===== config.mk =====
export PLATFORM = asap7
export DESIGN_NAME = mult_div_ctrl_flat
export DESIGN_NICKNAME = d
export VERILOG_FILES = /design/src/rtl/mult_div_ctrl_if.sv /design/src/rtl/mult_div_ctrl.sv /design/src/flat_wrapper.sv
export SDC_FILE = /design/constraint.sdc
export NUM_CORES = 1
export LEC_CHECK = 0
export BUFFER_PORTS_ARGS = -buffer_cell BUFx3_ASAP7_75t_R
export CAP_MARGIN = 15
export CORE_ASPECT_RATIO = 1.5
export CORE_UTILIZATION = 55
export CORNER = TC
export DETAILED_ROUTE_END_ITERATION = 8
export GPL_ROUTABILITY_DRIVEN = 0
export PLACE_DENSITY = 0.78
export SLEW_MARGIN = 0
export SYNTH_ARGS = -nofsm -noshare
export SYNTH_HDL_FRONTEND = slang
export SYNTH_SLANG_ARGS = --single-unit
export TNS_END_PERCENT = 10

===== constraint.sdc =====
# times in ps, capacitances in fF
create_clock -name clk -period 600 [get_ports clk]
set_input_delay 60 -clock clk [delete_from_list [all_inputs] [get_ports clk]]
set_output_delay 60 -clock clk [all_outputs]
set_load 1 [all_outputs]

===== src/rtl/mult_div_ctrl_if.sv =====
// Handshake and result bus between the CPU control unit and the MULT/DIV engine.
interface mult_div_ctrl_if #(
    parameter int unsigned WIDTH = 32
);
    logic             start;
    logic             op;
    logic [WIDTH-1:0] A;
    logic [WIDTH-1:0] B;
    logic [WIDTH-1:0] HI;
    logic [WIDTH-1:0] LO;
    logic             busy;
    logic             done;
    logic             div_zero;

    // Control unit side: issues requests, observes results.
    modport master (
        output start, op, A, B,
        input  HI, LO, busy, done, div_zero
    );

    // Engine side: accepts requests, owns HI/LO and status.
    modport slave (
        input  start, op, A, B,
        output HI, LO, busy, done, div_zero
    );
endinterface


===== src/rtl/mult_div_ctrl.sv =====
// Iterative signed MULT (radix-2 Booth) / DIV (restoring on magnitudes) engine
// that owns the HI/LO registers. One iteration per clock, WIDTH iterations.
module mult_div_ctrl #(
    parameter int unsigned WIDTH = 32
) (
    input  logic          clk,
    input  logic          reset,
    mult_div_ctrl_if.slave bus
);
    localparam int unsigned CW = $clog2(WIDTH + 1);

    typedef enum logic [1:0] {IDLE, RUN, FIN} state_t;

    state_t           state_q, state_d;
    logic [CW-1:0]    count_q, count_d;
    logic             op_q, op_d;
    logic             qneg_q, qneg_d;      // quotient must be negated
    logic             rneg_q, rneg_d;      // remainder must be negated
    // MULT: {acc_hi, acc_lo, acc_m} is the Booth accumulator, hi one bit wider
    //       so add/sub of a sign-extended MIN_INT multiplicand cannot overflow.
    // DIV : acc_hi is the partial remainder, acc_lo shifts dividend out / quotient in.
    logic [WIDTH:0]   acc_hi_q, acc_hi_d;
    logic [WIDTH-1:0] acc_lo_q, acc_lo_d;
    logic             acc_m_q, acc_m_d;
    // MULT: sign-extended multiplicand; DIV: zero-extended divisor magnitude.
    logic [WIDTH:0]   opnd_q, opnd_d;
    logic [WIDTH-1:0] hi_q, hi_d;
    logic [WIDTH-1:0] lo_q, lo_d;
    logic             busy_q, busy_d;
    logic             done_q, done_d;
    logic             dz_q, dz_d;

    logic [WIDTH:0]   sum;
    logic [WIDTH:0]   shifted;
    logic             ge;
    logic [WIDTH-1:0] a_mag;
    logic [WIDTH-1:0] b_mag;

    // Next-state and datapath logic for the IDLE/RUN/FIN sequencer.
    always_comb begin
        state_d  = state_q;
        count_d  = count_q;
        op_d     = op_q;
        qneg_d   = qneg_q;
        rneg_d   = rneg_q;
        acc_hi_d = acc_hi_q;
        acc_lo_d = acc_lo_q;
        acc_m_d  = acc_m_q;
        opnd_d   = opnd_q;
        hi_d     = hi_q;
        lo_d     = lo_q;
        busy_d   = busy_q;
        done_d   = 1'b0;
        dz_d     = dz_q;
        sum      = '0;
        shifted  = '0;
        ge       = 1'b0;
        a_mag    = bus.A[WIDTH-1] ? (~bus.A + 1'b1) : bus.A;
        b_mag    = bus.B[WIDTH-1] ? (~bus.B + 1'b1) : bus.B;

        case (state_q)
            IDLE: begin
                if (bus.start) begin
                    op_d     = bus.op;
                    dz_d     = 1'b0;
                    busy_d   = 1'b1;
                    count_d  = '0;
                    acc_hi_d = '0;
                    acc_m_d  = 1'b0;
                    state_d  = RUN;
                    if (!bus.op) begin
                        acc_lo_d = bus.B;
                        opnd_d   = {bus.A[WIDTH-1], bus.A};
                    end else begin
                        acc_lo_d = a_mag;
                        opnd_d   = {1'b0, b_mag};
                        qneg_d   = bus.A[WIDTH-1] ^ bus.B[WIDTH-1];
                        rneg_d   = bus.A[WIDTH-1];
                        if (bus.B == '0) begin
                            dz_d    = 1'b1;
                            state_d = FIN;
                        end
                    end
                end
            end
            RUN: begin
                count_d = count_q + CW'(1);
                if (!op_q) begin
                    case ({acc_lo_q[0], acc_m_q})
                        2'b01:   sum = acc_hi_q + opnd_q;
                        2'b10:   sum = acc_hi_q - opnd_q;
                        default: sum = acc_hi_q;
                    endcase
                    // Arithmetic shift right of the whole accumulator.
                    {acc_hi_d, acc_lo_d, acc_m_d} = {sum[WIDTH], sum, acc_lo_q};
                end else begin
                    shifted  = {acc_hi_q[WIDTH-1:0], acc_lo_q[WIDTH-1]};
                    ge       = (shifted >= opnd_q);
                    acc_hi_d = ge ? (shifted - opnd_q) : shifted;
                    acc_lo_d = (acc_lo_q << 1) | WIDTH'(ge);
                end
                if (count_q == CW'(WIDTH - 1)) begin
                    state_d = FIN;
                end
            end
            FIN: begin
                done_d  = 1'b1;
                busy_d  = 1'b0;
                state_d = IDLE;
                if (!dz_q) begin
                    if (!op_q) begin
                        hi_d = acc_hi_q[WIDTH-1:0];
                        lo_d = acc_lo_q;
                    end else begin
                        lo_d = qneg_q ? (~acc_lo_q + 1'b1) : acc_lo_q;
                        hi_d = rneg_q ? (~acc_hi_q[WIDTH-1:0] + 1'b1) : acc_hi_q[WIDTH-1:0];
                    end
                end
            end
            default: state_d = IDLE;
        endcase
    end

    // State and output registers; synchronous reset aborts any operation.
    always_ff @(posedge clk) begin
        if (reset) begin
            state_q  <= IDLE;
            count_q  <= '0;
            op_q     <= 1'b0;
            qneg_q   <= 1'b0;
            rneg_q   <= 1'b0;
            acc_hi_q <= '0;
            acc_lo_q <= '0;
            acc_m_q  <= 1'b0;
            opnd_q   <= '0;
            hi_q     <= '0;
            lo_q     <= '0;
            busy_q   <= 1'b0;
            done_q   <= 1'b0;
            dz_q     <= 1'b0;
        end else begin
            state_q  <= state_d;
            count_q  <= count_d;
            op_q     <= op_d;
            qneg_q   <= qneg_d;
            rneg_q   <= rneg_d;
            acc_hi_q <= acc_hi_d;
            acc_lo_q <= acc_lo_d;
            acc_m_q  <= acc_m_d;
            opnd_q   <= opnd_d;
            hi_q     <= hi_d;
            lo_q     <= lo_d;
            busy_q   <= busy_d;
            done_q   <= done_d;
            dz_q     <= dz_d;
        end
    end

    assign bus.HI       = hi_q;
    assign bus.LO       = lo_q;
    assign bus.busy     = busy_q;
    assign bus.done     = done_q;
    assign bus.div_zero = dz_q;
endmodule


===== src/flat_wrapper.sv =====
// flat-port wrapper written by rule: the top's interface ports become plain ports
module mult_div_ctrl_flat 
#(
    parameter int unsigned WIDTH = 32
)
  (clk, reset, bus_start, bus_op, bus_A, bus_B, bus_HI, bus_LO, bus_busy, bus_done, bus_div_zero);
  mult_div_ctrl_if #(.WIDTH(WIDTH)) bus_i ();
  input  logic clk;
  input  logic reset;
  input wire logic [$bits(bus_i.start)-1:0] bus_start;
  input wire logic [$bits(bus_i.op)-1:0] bus_op;
  input wire logic [$bits(bus_i.A)-1:0] bus_A;
  input wire logic [$bits(bus_i.B)-1:0] bus_B;
  output wire logic [$bits(bus_i.HI)-1:0] bus_HI;
  output wire logic [$bits(bus_i.LO)-1:0] bus_LO;
  output wire logic [$bits(bus_i.busy)-1:0] bus_busy;
  output wire logic [$bits(bus_i.done)-1:0] bus_done;
  output wire logic [$bits(bus_i.div_zero)-1:0] bus_div_zero;
  assign bus_i.start = bus_start;
  assign bus_i.op = bus_op;
  assign bus_i.A = bus_A;
  assign bus_i.B = bus_B;
  assign bus_HI = bus_i.HI;
  assign bus_LO = bus_i.LO;
  assign bus_busy = bus_i.busy;
  assign bus_done = bus_i.done;
  assign bus_div_zero = bus_i.div_zero;
  mult_div_ctrl #(.WIDTH(WIDTH)) u_core (.clk(clk), .reset(reset), .bus(bus_i));
endmodule

==> results.toml, run 1 <==
[run_status]
status = "finished clean"

[logic_synthesis]
yosysTopAreaCellShare = 0.194
synth.most_common_cell = "XNOR2x2"
syn-num-nets = 2363
synthTopCellsByArea = "DFFHQNx1 19%, XNOR2x2 14%, OA211x2 8.8%"
yosysSeqAreaShare = 0.194
yosys_warnings = 1
ys_seq_elements = 177
synth-async-reset-ratio = 0
synth_area_per_cell_sq_um = 0.116
synth.distinct_cells = 39
synthTopCellsByCount = "229 x XNOR2x2, 223 x INVx1, 201 x OA211x2"
synth_largest_area_cell = "DFFHQNx1"
synth_cells = 2291
synth-main-ff-cell = "DFFHQNx1"
netlist_area_sq_um = 266

[cells_and_area]
area_growth_pct = 8.13
drive_gt1_frac = 0.462
nets = 2407
antenna-diode-count = 0

[sta]
fmax_ghz = 1.69
final.setup.tns_ps = 0
rsz0062_at_grt = "yes"
fin_hold_ws_ps = 20.0
finalMaxSlewViolations = 0
slew_headroom = 0.198
tightestPinTransition_ps = 257
fin_worst_skew_ps = 9.35
setup_viol = 0
period_share = 0.983
fin_crit_ps = 590
hold_viol = 0

[setup_path]
path_class = "reg2reg"
path_cells = "BUFx3 -> AO21x1 -> XNOR2x2 -> FAx1 -> INVx1 -> FAx1 -> AO21x1 -> AO22x2 -> AND3x2 -> OR4x1 -> AND2x2 -> OA211x2 -> XNOR2x2 -> AND2x2 -> XNOR2x2 -> AO221x1 -> AO32x1"
path_buf_inv = 2
cpPeakStageDelay_ps = 68
path_delay_family = "compound AO/OA/AOI/OAI gates"
path_max_fanout = 5
required_ps = 673
cp_common_cell = "XNOR2x2"
crit_slowest_cell = "DFFHQNx1"
critPathArrivalTime_ps = 663
cp-start-kind = "register"
worst_setup_path_end_kind = "register"

[drt]
drcViolationCount = 0
vias_per_cell = 8.42
firstDrtPassIters = 4
finalWirelength_um = 6760
drt-initial-drc-count = 447
via_count = 21400
wl_per_cell_um = 2.65
drtAntennaViolNets = 0

[floorplanning]
die_h_um = 28.9
dieArea_sq_um = 577
fp-row-count = 99
start_util = 0.556
core_sq_um = 478
die_width_um = 19.9
ios = 135

[pwr]
leakage_nw = 280
vdd_drop_max_uv = 3470
power_density_mw_per_mm2 = 5480

[global_routing]
track_usage = 0.140
grt_pass1_wl_um = 10200
grt_pass1_vias = 19400
gr-total-overflow = 0
grt_max_degree = 90

[placement]
port_buffers = 134
place_hpwl_um = 5020

[clock_tree]
cts_htree_levels = 4
cts_tree = "built"
clk_latency_ps = 87
clk_path_buf_depth = 2
path_clk_slew_ps = 18
cts_made_buffers = 17
clock-root-buffer = "BUFx8"
clock-sinks = 177

[hold_path]
min_path_type = "in2reg"

[run]
maxCapViolCount = 0
-- cell usage in the layout (no fill, tap or decap), types with 4 or more instances in the layout --
cell and instances:
AND2x2 106, AND3x1 105, AND4x1 30, AND5x1 12, AO211x2 5, AO21x1 134
AO221x1 11, AO31x2 6, AO32x1 29, AOI211x1 25, AOI21x1 46, BUFx16f 16
BUFx3 210, DFFHQNx1 176, FAx1 4, INVx1 220, MAJx2 46, NAND2x1 194
NAND3x1 5, NOR2x1 51, NOR3x1 6, OA211x2 201, OA21x2 130, OA22x2 8
OA31x2 4, OAI21x1 42, OAI22x1 4, OR2x2 61, OR3x1 121, OR4x1 33
OR5x1 7, XNOR2x2 229, XOR2x2 27
-- report_power, final --
group	switching (mW)	internal, mW	leakage (nW)	total [mW]
logic	0.349	0.367	228	0.716
clock network	0.219	0.223	12.7	0.441
registers	0.0325	0.385	39.4	0.418
-- sequential cells by signal, indices dropped and copies added, names as in the netlist --
name / cells
u_core.bus.LO: 32
u_core.acc_hi_q: 33
u_core.bus.busy: 1
u_core.acc_m_q: 1
u_core.rneg_q: 1
u_core.count_q: 6
u_core.opnd_q: 33
u_core.bus.div_zero: 1
u_core.bus.done: 1
u_core.qneg_q: 1
u_core.bus.HI: 32
u_core.op_q: 1
u_core.acc_lo_q: 32
u_core.state_q: 2
-- repair_timing --
| action | CTS | global route |
|---|---|---|
| setup buffers | 0 | 2 |
| setup endpoints to repair | 0 | 13 |
| resized for setup | 0 | 6 |
| hold buffers | 0 | 0 |
-- metal layers --
metal / vias to the layer above / share of wire / routed length (um) / track usage
M6: 0 / 0 / 0 / 0
M2: 11800 / 0.32 / 2150 / 0.284
M7: - / 0 / 0 / 0
M5: 0 / 0.037 / 249 / 0.0396
M1: 8050 / - / - / -
M3: 1425 / 0.55 / 3690 / 0.321
M4: 146 / 0.099 / 669 / 0.0261
-- per-stage QoR --
stage | utilization | std cells | power, mW | setup slack [ps] | cell area (sq um)
finish | 0.601 | 2546 | 1.57 | 9.92 | 287
floorplan | - | 2291 | 1.03 | -17.5 | 266
detailed placement | 0.579 | 2512 | 1.13 | 1.47 | 276
global placement | 0.579 | 2512 | 1.13 | 4.51 | 276
CTS | 0.600 | 2544 | 1.57 | 0.832 | 287
global route | 0.601 | 2546 | 1.61 | -2.51 | 287
-- kinds of logic after synthesis --
logic type	Yosys count	share of synthesized area
buffers and inverters	412	0.0886
AND/OR/NAND/NOR	733	0.250
XOR/XNOR	256	0.155
adder cells (fa/ha/maj)	50	0.0258
AO/OA/AOI/OAI	663	0.287
flip-flops	177	0.194
-- worst paths after layout --
| kind | startpoint | endpoint | slack (ps) | depth (start not counted) |
|---|---|---|---|---|
| max | u_core.opnd_q[0]$_SDFFE_PP0P_ | u_core.acc_hi_q[14]$_SDFFE_PP0P_ | 10 | 17 |
| min | bus_start | u_core.state_q[0]$_SDFFE_PP0P_ | 20 | 4 |
| max reg2reg | u_core.opnd_q[0]$_SDFFE_PP0P_ | u_core.acc_hi_q[14]$_SDFFE_PP0P_ | 10 | 17 |
| min reg2reg | u_core.opnd_q[14]$_SDFFE_PP0P_ | u_core.opnd_q[14]$_SDFFE_PP0P_ | 66 | 1 |
-- cell type report --
| cell class | instances | area (sq um) |
|---|---|---|
| flip-flops and latches | 177 | 51.6 |
| clock buffers | 17 | 5.31 |
| fillers | 2519 | 190 |
| multi-input cells | 1702 | 191 |
| clock inverters | 15 | 5.04 |
| repair buffers | 214 | 19.0 |
| inverters | 223 | 9.80 |
| well taps | 198 | 5.77 |
-- worst register-to-register path, stage delays in order (launching register included) --
cell,delay (ps)
DFFHQNx1,68
BUFx3,29
AO21x1,23
XNOR2x2,32
FAx1,20
INVx1,24
FAx1,36
AO21x1,31
AO22x2,28
AND3x2,21
OR4x1,48
AND2x2,28
OA211x2,41
XNOR2x2,35
AND2x2,20
XNOR2x2,35
AO221x1,29
AO32x1,32
(Power assumes the default switching activity.)
==> inputs of run 2 (changes only) <==
Settings changed: PLACE_DENSITY 0.78 to 0.75.
Clock period 600 ps to 660 ps, I/O delays scaled along.
==> run 2 against run 1 <==
Global-route usage decreased by 0.31 points; critical endpoint is now u_core.acc_hi_q[28]$_SDFFE_PP0P_; die area unchanged; clock skew rose by 1.3 ps; sequential power down 7.9%; first-iteration DRC count up 4.0%; non-clock buffer count down 32.
==> results.toml, run 2 (same netlist as run 1, synthesis figures left out) <==
[cells_and_area]
reg_top3 = "u_core.acc_hi_q (33), u_core.opnd_q (33)"
final_common_cell = "XNOR2x2"
area_growth_pct = 7.18
multiInputGateArea_sq_um = 191
fin_util = 0.596
drive_gt1_frac = 0.453
fill_cells = 2587
most-common-layout-cells = "229 x XNOR2x2, 220 x INVx1, 201 x OA211x2"
antenna-diode-count = 0
seq_area_sq_um = 51.6
nets = 2375
instances_no_fill = 2514

[drt]
vias_per_cell = 8.35
wl_per_cell_um = 2.63
via_count = 21000
drt-initial-drc-count = 465
wl_m3_um = 3700
drtAntennaViolNets = 0
finalWirelength_um = 6610
drcViolationCount = 0
firstDrtPassIters = 4
wl_m2_um = 2140
wl_m4_um = 620

[sta]
hold_viol = 0
setup_slack_ps = 39.2
setup_viol = 0
finalMaxSlewViolations = 0
tightestPinTransition_ps = 245
period_share = 0.941
fmax_ghz = 1.61
fin_crit_ps = 621
slew_headroom = 0.234
final.setup.tns_ps = 0
rsz0062_at_grt = "no"
fin_worst_skew_ps = 10.7

[setup_path]
critPathArrivalTime_ps = 690
path_max_fanout = 15
r2r_slack_ps = 39
path_class = "reg2reg"
required_ps = 729
worst_setup_path_end_kind = "register"
cp-start-kind = "register"

[global_routing]
grt_pass1_vias = 18900
top_usage_layer = "M3"
gr-total-overflow = 0
grt_pass1_wl_um = 9980
grt_max_degree = 90
grt_use_m3 = 0.324
use_m2 = 0.280
track_usage = 0.136
grt.m4_usage = 0.0239

[clock_tree]
clock-root-buffer = "BUFx8"
clk_path_buf_depth = 2
clock-sinks = 177
cts_htree_levels = 4
cts_tree = "built"
cts.repair.resized = 0
path_clk_slew_ps = 17
post-cts-setup-buffers = 0
cts_made_buffers = 17
clk_latency_ps = 89
cts_hold_buf = 0

[pwr]
clkPwrFrac = 0.283
p_switching_uw = 541
power_density_mw_per_mm2 = 4980
switching_share = 0.381
seqPwrFrac = 0.271
p_comb_frac = 0.446
internal-power_uw = 878
vdd_drop_max_uv = 3290
leakage_nw = 275

[hold_path]
min_path_type = "in2reg"

[placement]
place_hpwl_um = 5020
place_inst = 2482
port_buffers = 134
dp_worst_setup_slack_ps = 27.1

[floorplanning]
ios = 135
core_sq_um = 478
die_width_um = 19.9
die_h_um = 28.9
fp-row-count = 99
dieArea_sq_um = 577
start_util = 0.556

[run_status]
status = "finished clean"

[run]
maxCapViolCount = 0
[run 2: critical path, stage by stage, from the launching register on]
cell and delay, ps:
DFFHQNx1 72, AND5x1 89, AND4x1 76, AND3x1 41, OA211x2 39, XNOR2x2 41, OR4x1 43, OR4x1 40
AO21x1 32, AND2x2 26, OA33x2 36, AND5x1 30, OAI21x1 8, AO32x1 28
[run 2: final cells by class]
| type | count | share of cell area |
|---|---|---|
| multi-input cells | 1702 | 0.669 |
| flip-flops and latches | 177 | 0.181 |
| repair buffers | 182 | 0.0565 |
| inverters | 223 | 0.0344 |
| well taps | 198 | 0.0203 |
| clock inverters | 15 | 0.0198 |
| clock buffers | 17 | 0.0186 |
[run 2: power by group through the flow]
stage | registers [mW] | logic, mW | clock network, mW
global route | 0.386 | 0.653 | 0.413
finish | 0.385 | 0.633 | 0.402
global placement | 0.395 | 0.620 | 0
detailed placement | 0.396 | 0.625 | 0
floorplan | 0.378 | 0.561 | 0
CTS | 0.385 | 0.628 | 0.403
[run 2: metrics by stage]
stage	cell area, sq um	hold WS [ps]	total power [mW]
after floorplan	266	67.4	0.939
after global placement	274	65.1	1.02
after detailed placement	274	65.1	1.02
after CTS	285	20.3	1.42
after global routing	285	22.0	1.45
final	285	25.8	1.42
[run 2: metal layers]
layer / part of all wire / vias up
M1: - / 7986
M2: 0.32 / 11500
M3: 0.56 / 1327
M4: 0.094 / 129
M5: 0.022 / 2
M6: 0 / 2
M7: 0 / -
[run 2: worst paths after layout]
path | startpoint | endpoint | cells after the start
setup / recovery | u_core.opnd_q[1]$_SDFFE_PP0P_ | u_core.acc_hi_q[28]$_SDFFE_PP0P_ | 13
hold / removal | bus_start | u_core.state_q[0]$_SDFFE_PP0P_ | 4
setup reg to reg | u_core.opnd_q[1]$_SDFFE_PP0P_ | u_core.acc_hi_q[28]$_SDFFE_PP0P_ | 13
hold reg to reg | u_core.opnd_q[9]$_SDFFE_PP0P_ | u_core.opnd_q[9]$_SDFFE_PP0P_ | 1
==> inputs of run 3 (changes only) <==
Clock period 660 ps to 707 ps, I/O delays scaled along.
==> run 3 against run 2 <==
Non-clock buffer count down 20; final cell count down 0.80%; critical path type unchanged; largest power group unchanged; worst hold slack better by 5.5 ps; worst setup slack better by 28 ps; global-route usage down 0.17 points.
==> results.toml, run 3 (same netlist as run 1, synthesis figures left out) <==
[global_routing]
grt_pass1_vias = 18800
grt_use_m3 = 0.315
grt.m4_usage = 0.0216
gr-total-overflow = 0
grt_max_degree = 118
grt_pass1_wl_um = 9870
top_usage_layer = "M3"
track_usage = 0.135
use_m2 = 0.277

[sta]
slew_headroom = 0.275
finalMaxSlewViolations = 0
hold_viol = 0
fin_worst_skew_ps = 10.0
setup_viol = 0
fmax_ghz = 1.56
period_share = 0.905
rsz0062_at_grt = "no"
final.setup.tns_ps = 0
tightestPinTransition_ps = 232
fin_crit_ps = 640

[setup_path]
required_ps = 768
cp-start-kind = "register"
path_max_fanout = 15
path_class = "reg2reg"
critPathArrivalTime_ps = 701
path_cells = "BUFx3 -> AND5x1 -> AND5x1 -> NOR3x1 -> OR4x1 -> OR2x2 -> OR3x1 -> AO21x1 -> OA211x2 -> OA21x2 -> OA211x2 -> AO211x2 -> OA21x2 -> AOI211x1"
r2r_slack_ps = 67
r2r_cells = 14
cpPeakStageDelay_ps = 79
crit_slowest_cell = "AND5x1"
worst_setup_path_end_kind = "register"

[clock_tree]
cts_hold_buf = 0
path_clk_slew_ps = 18
clk_latency_ps = 87
cts_tree = "built"
cts.repair.resized = 0
cts_htree_levels = 4
clock-root-buffer = "BUFx8"
clk_path_buf_depth = 2
cts_made_buffers = 17
clock-sinks = 177
post-cts-setup-buffers = 0

[placement]
port_buffers = 134
place_inst = 2462
place_hpwl_um = 4910

[cells_and_area]
drive_gt1_frac = 0.448
nets = 2355
reg_top3 = "u_core.acc_hi_q (33), u_core.opnd_q (33)"
antenna-diode-count = 0
most-common-layout-cells = "229 x XNOR2x2, 220 x INVx1, 201 x OA211x2"
instances_no_fill = 2494
fill_cells = 2475
area_growth_pct = 6.50
final_common_cell = "XNOR2x2"

[pwr]
power_density_mw_per_mm2 = 4660
leakage_nw = 271
vdd_drop_max_uv = 2760

[drt]
drt-initial-drc-count = 390
vias_per_cell = 8.42
drtAntennaViolNets = 0
wl_per_cell_um = 2.61
drcViolationCount = 0
via_count = 21000
finalWirelength_um = 6510
firstDrtPassIters = 4

[floorplanning]
ios = 135
die_width_um = 19.9
fp-row-count = 99
core_sq_um = 478
start_util = 0.556
die_h_um = 28.9
dieArea_sq_um = 577

[hold_path]
whs_path_depth = 4
min_path_type = "in2reg"

[run_status]
status = "finished clean"

[run]
maxCapViolCount = 0
[run 3: path summary, 6_finish.rpt]
path | to | start
setup / recovery | u_core.acc_hi_q[31]$_SDFFE_PP0P_ | u_core.opnd_q[0]$_SDFFE_PP0P_
hold / removal | u_core.state_q[0]$_SDFFE_PP0P_ | bus_start
setup reg to reg | u_core.acc_hi_q[31]$_SDFFE_PP0P_ | u_core.opnd_q[0]$_SDFFE_PP0P_
hold reg to reg | u_core.bus.HI[14]$_SDFFE_PP0P_ | u_core.bus.HI[14]$_SDFFE_PP0P_
[run 3: stage by stage]
step,instance area [sq um],total power [mW],worst slack [ps],util,hold slack [ps]
detailed placement,272,0.948,20.4,0.570,73.3
global route,283,1.35,53.3,0.592,30.5
global placement,272,0.943,24.6,0.570,73.2
CTS,283,1.32,73.8,0.592,26.9
floorplan,266,0.877,49.3,-,67.4
finish,283,1.32,67.2,0.592,31.3
[run 3: final cells by class]
class                   count  area (sq um)  area share
multi-input cells        1702           191       0.673
flip-flops and latches    177          51.6       0.182
repair buffers            162          14.4      0.0509
inverters                 223          9.80      0.0346
well taps                 198          5.77      0.0204
clock inverters            15          5.50      0.0194
clock buffers              17          5.31      0.0188
[run 3: per-layer routing]
metal / vias to the layer above / routed length [um] / share of wire
M1: 7946 / - / -
M2: 11600 / 2110 / 0.32
M3: 1288 / 3620 / 0.56
M4: 126 / 606 / 0.093
M5: 0 / 176 / 0.027
M6: 0 / 0 / 0
M7: - / 0 / 0
[run 3: critical path: cells and delay by family, from the launching register on]
family | cells | cell delay [ps]
buffers and inverters | 1 | 28
AND/OR/NAND/NOR | 6 | 331
flip-flops | 1 | 55
AO/OA/AOI/OAI | 7 | 197
[run 3: where the power goes]
part	internal (mW)	switching, mW	leakage [nW]	total [mW]
logic	0.301	0.281	219	0.582
clock network	0.189	0.186	12.6	0.375
registers	0.327	0.0360	39.4	0.363
total	0.816	0.503	271	1.32
